[src/rtl/debounce2_if.sv]
// debounce2_if: button/level bundle between board switches and the debouncer (btn in; db, rise, fall, tog out)
interface debounce2_if;
  logic [1:0] btn;
  logic [1:0] db;
  logic [1:0] rise;
  logic [1:0] fall;
  logic [1:0] tog;
  modport master(output btn, input db, rise, fall, tog);
  modport slave(input btn, output db, rise, fall, tog);
endinterface

[src/rtl/debounce2.sv]
// debounce2: two-channel button debouncer (clk, rst, bus.btn -> bus.db/rise/fall/tog); DEBOUNCE2_TOGGLE_EN builds tog registers
module debounce2 #(
  parameter int DB_CYCLES = 120000,
  parameter int CNT_W = 17
) (
  input logic clk,
  input logic rst,
  debounce2_if.slave bus
);
  typedef enum logic [1:0] {IDLE_LO, WAIT_HI, IDLE_HI, WAIT_LO} state_t;
  localparam logic [CNT_W-1:0] LAST = CNT_W'(DB_CYCLES - 1);
  logic [1:0] s1, s2, db, rise, fall, tog;
  always_ff @(posedge clk) begin
    if (rst) begin
      s1 <= '0;
      s2 <= '0;
    end else begin
      s1 <= bus.btn;
      s2 <= s1;
    end
  end
  for (genvar i = 0; i < 2; i++) begin : g_ch
    state_t state, state_n;
    logic [CNT_W-1:0] cnt, cnt_n;
    logic db_q, rise_q, fall_q, rise_n, fall_n;
    always_comb begin
      state_n = state;
      cnt_n = '0;
      rise_n = 1'b0;
      fall_n = 1'b0;
      case (state)
        IDLE_LO: if (s2[i]) begin
          state_n = (LAST == '0) ? IDLE_HI : WAIT_HI;
          rise_n = (LAST == '0);
          cnt_n = (LAST == '0) ? '0 : CNT_W'(1);
        end
        WAIT_HI: if (!s2[i]) state_n = IDLE_LO;
          else if (cnt == LAST) begin
            state_n = IDLE_HI;
            rise_n = 1'b1;
          end else cnt_n = cnt + 1'b1;
        IDLE_HI: if (!s2[i]) begin
          state_n = (LAST == '0) ? IDLE_LO : WAIT_LO;
          fall_n = (LAST == '0);
          cnt_n = (LAST == '0) ? '0 : CNT_W'(1);
        end
        WAIT_LO: if (s2[i]) state_n = IDLE_HI;
          else if (cnt == LAST) begin
            state_n = IDLE_LO;
            fall_n = 1'b1;
          end else cnt_n = cnt + 1'b1;
        default: state_n = IDLE_LO;
      endcase
    end
    always_ff @(posedge clk) begin
      if (rst) begin
        state <= IDLE_LO;
        cnt <= '0;
        db_q <= 1'b0;
        rise_q <= 1'b0;
        fall_q <= 1'b0;
      end else begin
        state <= state_n;
        cnt <= cnt_n;
        db_q <= (state_n == IDLE_HI) || (state_n == WAIT_LO);
        rise_q <= rise_n;
        fall_q <= fall_n;
      end
    end
    assign db[i] = db_q;
    assign rise[i] = rise_q;
    assign fall[i] = fall_q;
`ifdef DEBOUNCE2_TOGGLE_EN
    logic tog_q;
    always_ff @(posedge clk) tog_q <= rst ? 1'b0 : tog_q ^ rise_n;
    assign tog[i] = tog_q;
`else
    assign tog[i] = 1'b0;
`endif
  end
  assign bus.db = db;
  assign bus.rise = rise;
  assign bus.fall = fall;
  assign bus.tog = tog;
endmodule
[src/flat_wrapper.sv]
// flat-port wrapper written by rule: the top's interface ports become plain ports
module debounce2_flat 
#(
  parameter int DB_CYCLES = 120000,
  parameter int CNT_W = 17
)
  (clk, rst, bus_btn, bus_db, bus_rise, bus_fall, bus_tog);
  debounce2_if bus_i ();
  input logic clk;
  input logic rst;
  input wire logic [$bits(bus_i.btn)-1:0] bus_btn;
  output wire logic [$bits(bus_i.db)-1:0] bus_db;
  output wire logic [$bits(bus_i.rise)-1:0] bus_rise;
  output wire logic [$bits(bus_i.fall)-1:0] bus_fall;
  output wire logic [$bits(bus_i.tog)-1:0] bus_tog;
  assign bus_i.btn = bus_btn;
  assign bus_db = bus_i.db;
  assign bus_rise = bus_i.rise;
  assign bus_fall = bus_i.fall;
  assign bus_tog = bus_i.tog;
  debounce2 #(.DB_CYCLES(DB_CYCLES), .CNT_W(CNT_W)) u_core (.clk(clk), .rst(rst), .bus(bus_i));
endmodule
[config.mk]
export PLATFORM = ihp-sg13g2
export DESIGN_NAME = debounce2_flat
export DESIGN_NICKNAME = d
export VERILOG_FILES = /design/src/rtl/debounce2_if.sv /design/src/rtl/debounce2.sv /design/src/flat_wrapper.sv
export SDC_FILE = /design/constraint.sdc
export NUM_CORES = 1
export LEC_CHECK = 0
export BUFFER_PORTS_ARGS = -buffer_cell sg13g2_buf_2
export CORE_MARGIN = 25
export CORE_UTILIZATION = 50
export DETAILED_ROUTE_END_ITERATION = 7
export MAX_ROUTING_LAYER = Metal4
export PLACE_DENSITY = 0.7
export SLEW_MARGIN = 20
export SYNTH_ARGS = -nofsm -noshare
export SYNTH_HDL_FRONTEND = slang
export SYNTH_SLANG_ARGS = --single-unit
[constraint.sdc]
create_clock -name clk -period 2.1 [get_ports clk]
set_input_delay 0.21 -clock clk [delete_from_list [all_inputs] [get_ports clk]]
set_output_delay 0.21 -clock clk [all_outputs]
set_load 0.05 [all_outputs]
==> metrics, run 1 <==
top cells by area, synth dfrbpq_1 55%, xnor2_1 8.8%, nor2_1 7.0%; Worst Clk Skew around 0.0081 ns; area leader, netlist dfrbpq_1; Worst Path Required between 2 and 2.5 ns; GRT Resource Usage Total 0.0580; Final Net Count 294; routed via count 1535; crit end category flop; worst slack at placement 0.785 ns; CTS tree done; Detail Placement HPWL 4190 um; wl on Metal2 around 3000 um; Hold Fails Final Rpt 0; Top FF cell, synth dfrbpq_1; setup ws final between 0.7 and 0.8 ns; Max clock buf depth 2; r2r endpoint u_core.g_ch[0].db_q; largest net degree at the start of global routing 9; Synth top area share 0.547; Max-Cap Viols 0; Antenna Nets Post-Route 0; initial antenna violation count 0; CTS Root Cell buf_4; unrepaired setup endpoints after global routing no; drt first-iter violations 80; max-fanout violation count 0; Hold Path Origin bus_btn[1]; first-pass GRT wire length 9190 um; Cell Area, Placed about 0.0045 mm2; Slew headroom 0.855; worst-margin pin slew ~0.36 ns; register area share after synthesis 0.547; die area between 0.015 and 0.02 mm2; Initial Util 0.525; final wirelength 5540 um; post-layout min period 1.34 ns; I/O pins 12; Pins Over Slew Limit 0; clock latency on the worst-skew pair 0.23 ns; first drt pass iteration count 4; Clock transition at path regs ~0.05 ns; # DRC 0; I/O Buffers 9; RePlAce Congestion about 0.56; WHS Endpoint u_core.s1[1]; cts repair resizes 0; GR Overflow Total 0; synth warn 1; top sig layer Metal4; number of global-route vias before repair between 1500 and 2000; CP Max Fanout 7; worst r2r src u_core.g_ch[0].cnt[0]; Avg Vias per Cell between 5 and 6; Setup CP Type flop to flop; CTS sink count 46; arrival time worst endpoint roughly 1.5 ns; final-layout fill cell count approximately 430; Synth Instances 233; Syn Area/Cell between 15 and 20 um2; core box area roughly 0.008 mm2; Hold Path Depth 2; CP Launch Type flop; Fmax 0.744 GHz; share of cells above drive strength 1 0.0690; Pwr Density approximately 340 mW/mm2; synth unique cells 29; die width about 140 um; die height approximately 140 um; status finished, final reports clean; flops & latches, synth 46; Final period util 0.640; post-route cell area roughly 0.0046 mm2; Metal4 Wirelength roughly 37 um; Setup TNS Final 0 ns; synthesized area 0.00412 mm2; Hold Buf Count CTS 0; multi-input logic area ~0.0017 mm2; leakage power ~210 nW; row count 23; Area Overhead vs Synth 11.8%; Post-CTS Setup Bufs 0; final setup violating endpoints 0; worst min-delay path class primary input to flop; # Taps 0; WL per Instance roughly 19 um; Reg area 0.00225 mm2; worst reg2reg path depth 4; Metal3 WL post-DR about 2500 um; cts bufs inserted 9; R2R setup slack 0.76 ns; Inserted Diodes 0; maximum vdd drop 3.71 mV; htree depth 3
[worst max-delay path by stage]
stage                                     start                     end  cells past startpoint
after detailed placement  u_core.g_ch[0].cnt[0]     u_core.g_ch[0].db_q                      4
after global placement    u_core.g_ch[0].cnt[0]  u_core.g_ch[0].cnt[14]                      5
after CTS                 u_core.g_ch[0].cnt[0]     u_core.g_ch[0].db_q                      4
final                     u_core.g_ch[0].cnt[0]     u_core.g_ch[0].db_q                      4
after global routing      u_core.g_ch[0].cnt[0]   u_core.g_ch[0].rise_q                      4
after floorplan           u_core.g_ch[0].cnt[0]     u_core.g_ch[0].db_q                      4
[synth_stat cells (all sizes together), types with 2 or more instances]
master  number
a21o         2
a21oi        3
and2         3
and3         3
and4         5
buf         15
dfrbpq      46
inv          8
mux2         2
nand2       11
nand2b       4
nand3        6
nand3b       2
nand4       13
nor2        40
nor2b        9
nor3        12
nor4        11
xnor2       25
xor2         7
[report_power, final]
group	internal [W]	switching, W
sequential	0.00119	0.00000248
combinational	0.00000636	0.0000178
clock	0.000160	0.000191
total	0.00135	0.000211
[cells in the final DEF (no fill, tap or decap), types with 4 or more instances in the layout]
master,n
nor3_1,11
nand2b_1,4
nor2_1,40
xnor2_1,25
buf_2,9
and4_1,5
nor4_1,11
buf_4,9
nand2_1,10
dfrbpq_1,46
nor2b_1,9
tiehi,46
xor2_1,7
buf_1,6
inv_1,10
nand4_1,13
nand3_1,6
[state kept, by name, indices dropped and copies added, names as in the netlist]
register	count
u_core.g_ch.cnt	34
u_core.g_ch.state	2
u_core.g_ch.db_q	2
u_core.s2	2
u_core.g_ch.rise_q	2
u_core.s1	2
u_core.g_ch.fall_q	2
[stage by stage]
stage,hold slack [ns],power (W),utilization,cells
3_5_place_dp,0.255,0.00123,0.569,279
2_1_floorplan,0.246,0.00122,-,279
5_1_grt,0.109,0.00161,0.587,290
6_report,0.133,0.00156,0.587,290
4_1_cts,0.123,0.00157,0.587,290
3_3_place_gp,0.258,0.00123,0.569,279
[layout make-up]
type,count,share of cell area
Sequential cell,46,0.490
Timing Repair Buffer,15,0.0272
Multi-Input combinational cell,162,0.367
Tie cell,48,0.0757
Clock buffer,9,0.0284
Inverter,8,0.00946
Clock inverter,2,0.00236
[kinds of logic (layout without fill, tap and decap cells)]
| group | after synthesis | in the layout | share of synthesized area |
|---|---|---|---|
| AOI/OAI and AO/OA | 7 | 7 | 0.0185 |
| xor gates and xnor gates | 32 | 32 | 0.113 |
| buffers and inverters | 23 | 34 | 0.0388 |
| DFF | 46 | 46 | 0.547 |
| muxes | 2 | 2 | 0.00881 |
| other | 2 | 48 | 0.00352 |
| and+or+nand+nor | 121 | 121 | 0.270 |
[worst max-delay path, stage by stage, from the launching register on]
cell,delay (ns)
dfrbpq_1,0.24
nand4_1,0.35
nor3_2,0.17
nand4_1,0.28
mux2_1,0.19
[metal layers]
layer / vias to the layer above / GRT usage
Metal1: 880 / -
Metal3: 6 / 0.0666
Metal4: 0 / 0
Metal5: - / -
Metal2: 649 / 0.105
(Power assumes the default switching activity.)
==> run 2, diff against run 1 <==
PLACE_DENSITY = 0.73   (was 0.7)
clock period = 1.2 ns   (was 2.1 ns; I/O delays follow)
==> metrics, run 2 (synthesis results as in run 1) <==
Hold Fails Final Rpt 0; row count 23; Cells after DPL between 200 and 300; # Taps 0; max-fanout violation count 0; Detail Placement HPWL ~4300 um; Slowest-stage cell, CP or4_1; Final period util 0.936; die area approximately 0.02 mm2; share of cells above drive strength 1 0.0764; setup ws final about 0.076 ns; multi-input logic area 0.00170 mm2; Comb power frac 0.017; GR Overflow Total 0; GRT Resource Usage Total 0.0599; final setup violating endpoints 0; Cell Area, Placed ~0.0046 mm2; worst min-delay path class primary input to flop; initial antenna violation count 0; first drt pass iteration count 4; crit end category flop; unrepaired setup endpoints after global routing yes; Int Power 0.00237 W; htree depth 3; Hold Buf Count CTS 0; crit path buf inv count 0; Antenna Nets Post-Route 0; wl on Metal2 just under 3000 um; Clock transition at path regs roughly 0.04 ns; arrival time worst endpoint 1.23 ns; crit-path cells nand4_1, or4_1, or3_1, a21oi_1; Post-CTS Setup Bufs 0; Initial Util 0.525; Worst Path Required 1.30 ns; # DRC 0; Sw Pwr 0.000358 W; Pins Over Slew Limit 0; leakage power between 200 and 250 nW; post-route cell area between 0.004 and 0.005 mm2; die height ~140 um; final wirelength between 5000 and 6000 um; Metal4 Wirelength 42 um; status finished, final reports clean; Max clock buf depth 2; CTS Root Cell buf_4; post-layout min period roughly 1.1 ns; I/O pins 12; drt first-iter violations 89; Pwr Density between 500 and 600 mW/mm2; Setup TNS Final 0 ns; Clock Power Share 0.221; cts bufs inserted 9; Reg power frac 0.763; number of global-route vias before repair 1705; Avg Vias per Cell around 5.2; final-layout fill cell count 412; fin cells ~300; critical path's top delay family simple AND/OR/NAND/NOR gates; routed via count roughly 1600; worst-margin pin slew ~0.25 ns; maximum vdd drop just under 4 mV; die width around 140 um; CTS sink count 46; Worst Clk Skew about 0.0033 ns; Reg area between 0.002 and 0.0025 mm2; first-pass GRT wire length approximately 9500 um; Slew headroom 0.900; core box area between 0.007 and 0.008 mm2; WL per Instance between 15 and 20 um; max reg flops 34; Metal3 WL post-DR around 2600 um; Final Net Count between 300 and 400; Layout Utilization 0.600; Inserted Diodes 0; Max-Cap Viols 0; most frequent cells in the layout 46 x dfrbpq_1, 46 x tiehi, 40 x nor2_1; max incr delay on CP roughly 0.27 ns; largest net degree at the start of global routing 9; Setup CP Type flop to flop; clock latency on the worst-skew pair approximately 0.23 ns; CTS tree done; CP Max Fanout 6; CP Launch Type flop; worst slack at placement ~0.11 ns; Largest Register u_core.g_ch.cnt; Fmax about 0.9 GHz; switching power share of the total 0.131; I/O Buffers 9; Area Overhead vs Synth 14.3%; RePlAce Congestion just under 0.6
## run 2: worst paths after layout
path	start	slack (ns)	end	cells past startpoint
worst min-delay path	bus_btn[0]	0.04	u_core.s1[0]	2
worst max-delay path	u_core.g_ch[1].cnt[7]	0.08	u_core.g_ch[1].cnt[16]	4
worst max register to register	u_core.g_ch[1].cnt[7]	0.08	u_core.g_ch[1].cnt[16]	4
worst min register to register	u_core.s1[0]	0.27	u_core.s2[0]	1
## run 2: stage by stage
| stage | total power, W | hold WS (ns) |
|---|---|---|
| 6_report | 0.00273 | 0.0368 |
| 5_1_grt | 0.00281 | 0.0154 |
| 4_1_cts | 0.00275 | 0.0306 |
| 3_5_place_dp | 0.00215 | 0.257 |
| 3_3_place_gp | 0.00215 | 0.249 |
| 2_1_floorplan | 0.00214 | 0.210 |
## run 2: worst register-to-register path, delay by kind of cell, from the launching register on
family	cells	stage delay, ns
flip-flops	1	0.25
AO/OA/AOI/OAI	1	0.07
AND/OR/NAND/NOR	3	0.68
## run 2: layout make-up
| cell class | instances | share of cell area |
|---|---|---|
| Multi-Input combinational cell | 162 | 0.361 |
| Clock buffer | 9 | 0.0277 |
| Sequential cell | 46 | 0.479 |
| Tie cell | 48 | 0.0740 |
| Clock inverter | 2 | 0.00231 |
| Inverter | 8 | 0.00925 |
| Timing Repair Buffer | 26 | 0.0466 |
## run 2: timing repair
action                     4_1_cts  5_1_grt
setup endpoints to repair        0        1
hold endpoints to repair         0        0
resized for setup                0        1
## run 2: metal layers
layer	vias to the layer above	share of wire	track usage
Metal4	0	0.0075	0
Metal5	-	0	-
Metal1	905	-	-
Metal2	661	0.52	0.102
Metal3	10	0.47	0.0731
## run 2: power groups by stage
stage	combinational, W	sequential (W)	clock [W]
final	0.0000451	0.00208	0.000602
after global routing	0.0000520	0.00208	0.000677
after CTS	0.0000423	0.00208	0.000625
after detailed placement	0.0000423	0.00211	0
after global placement	0.0000416	0.00211	0
after floorplan	0.0000346	0.00211	0
==> run 3, diff against run 2 <==
PLACE_DENSITY = 0.7   (was 0.73)
clock period = 1.3 ns   (was 1.2 ns; I/O delays follow)
==> metrics, run 3 (synthesis results as in run 1) <==
status finished, final reports clean; Hold Buf Count CTS 0; Hold Fails Final Rpt 0; CP Launch Type flop; Worst Clk Skew 0.00231 ns; cts bufs inserted 9; WL per Instance 18.9 um; Area Overhead vs Synth 12.9%; Slew headroom 0.865; first-pass GRT wire length between 9000 and 10000 um; CTS tree done; RePlAce Congestion roughly 0.56; Final Net Count 300; number of global-route vias before repair ~1700; Max clock buf depth 2; largest net degree at the start of global routing 9; Antenna Nets Post-Route 0; die width about 140 um; GRT Resource Usage Total 0.0590; die area between 0.015 and 0.02 mm2; max-fanout violation count 0; Largest Register u_core.g_ch.cnt; max reg flops 34; Initial Util 0.525; core box area approximately 0.0078 mm2; most frequent cells in the layout 46 x dfrbpq_1, 46 x tiehi, 40 x nor2_1; Avg Vias per Cell around 5.4; Detail Placement HPWL ~4300 um; htree depth 3; final setup violating endpoints 0; initial antenna violation count 0; first drt pass iteration count 4; Setup TNS Final 0 ns; Pins Over Slew Limit 0; share of cells above drive strength 1 0.0709; worst min-delay path class primary input to flop; Clock transition at path regs roughly 0.040 ns; crit end category flop; CP Max Fanout 7; Setup CP Type flop to flop; row count 23; drt first-iter violations approximately 130; wl on Metal2 3010 um; Post-CTS Setup Bufs 0; Metal3 WL post-DR roughly 2500 um; unrepaired setup endpoints after global routing no; Layout Utilization 0.593; worst-margin pin slew 0.338 ns; post-layout min period between 1 and 1.5 ns; Pwr Density 540 mW/mm2; Fmax 0.827 GHz; maximum vdd drop approximately 4.3 mV; Inserted Diodes 0; I/O Buffers 9; Worst Path Required about 1.4 ns; CTS sink count 46; final-layout fill cell count 428; Metal4 Wirelength about 89 um; routed via count 1608; I/O pins 12; GR Overflow Total 0; # Taps 0; clock latency on the worst-skew pair around 0.22 ns; CTS Root Cell buf_4; arrival time worst endpoint about 1.3 ns; leakage power 210 nW; die height 141 um; Max-Cap Viols 0; Final period util 0.930; # DRC 0; final wirelength around 5600 um
==> run 3: final timing paths <==
check	start	to	slack, ns	depth (start not counted)
worst max register to register	u_core.g_ch[0].cnt[8]	u_core.g_ch[0].cnt[16]	0.09	4
worst min-delay path	bus_btn[1]	u_core.s1[1]	0.05	2
worst min register to register	u_core.s1[1]	u_core.s2[1]	0.26	1
worst max-delay path	u_core.g_ch[0].cnt[8]	u_core.g_ch[0].cnt[16]	0.09	4
==> run 3: area by class of cell <==
cell class	instances	area (um2)	share of cell area
clock buffer	9	131	0.0281
multi-input combinational	162	1690	0.364
sequential	46	2250	0.485
clock inverter	2	10.9	0.00234
timing repair buffer	21	171	0.0367
inverter	8	43.5	0.00937
tie	48	348	0.0749
==> run 3: stage by stage <==
stage | total power, W | hold slack, ns | cell area [um2] | setup WS [ns] | instances
after global placement | 0.00198 | 0.250 | 4510 | 0.162 | 285
after floorplan | 0.00198 | 0.220 | 4450 | 0.238 | 279
after global routing | 0.00260 | 0.0318 | 4650 | 0.0105 | 296
after CTS | 0.00253 | 0.0420 | 4650 | 0.0842 | 296
after detailed placement | 0.00198 | 0.253 | 4510 | 0.102 | 285
final | 0.00251 | 0.0528 | 4650 | 0.0905 | 296
==> run 3: critical path, cell delays in order (launching register included) <==
cell and delay, ns:
dfrbpq_1 0.23, nand4_1 0.33, nor4_1 0.33, xnor2_1 0.15
nor2_1 0.05
==> run 3: metal layers <==
layer | GRT usage | vias to the layer above | part of all wire
Metal1 | - | 894 | -
Metal2 | 0.106 | 694 | 0.54
Metal3 | 0.0684 | 20 | 0.45
Metal4 | 0 | 0 | 0.016
Metal5 | - | - | 0
==> run 3: power breakdown <==
group	internal, W	switching, W
registers	0.00192	0.00000370
logic	0.0000103	0.0000283
clock network	0.000259	0.000292
total	0.00219	0.000324
==> run 3: repair_timing <==
action,CTS,global route
resized for setup,0,1
endpoints found under the hold margin,0,0
setup endpoints to repair,0,1
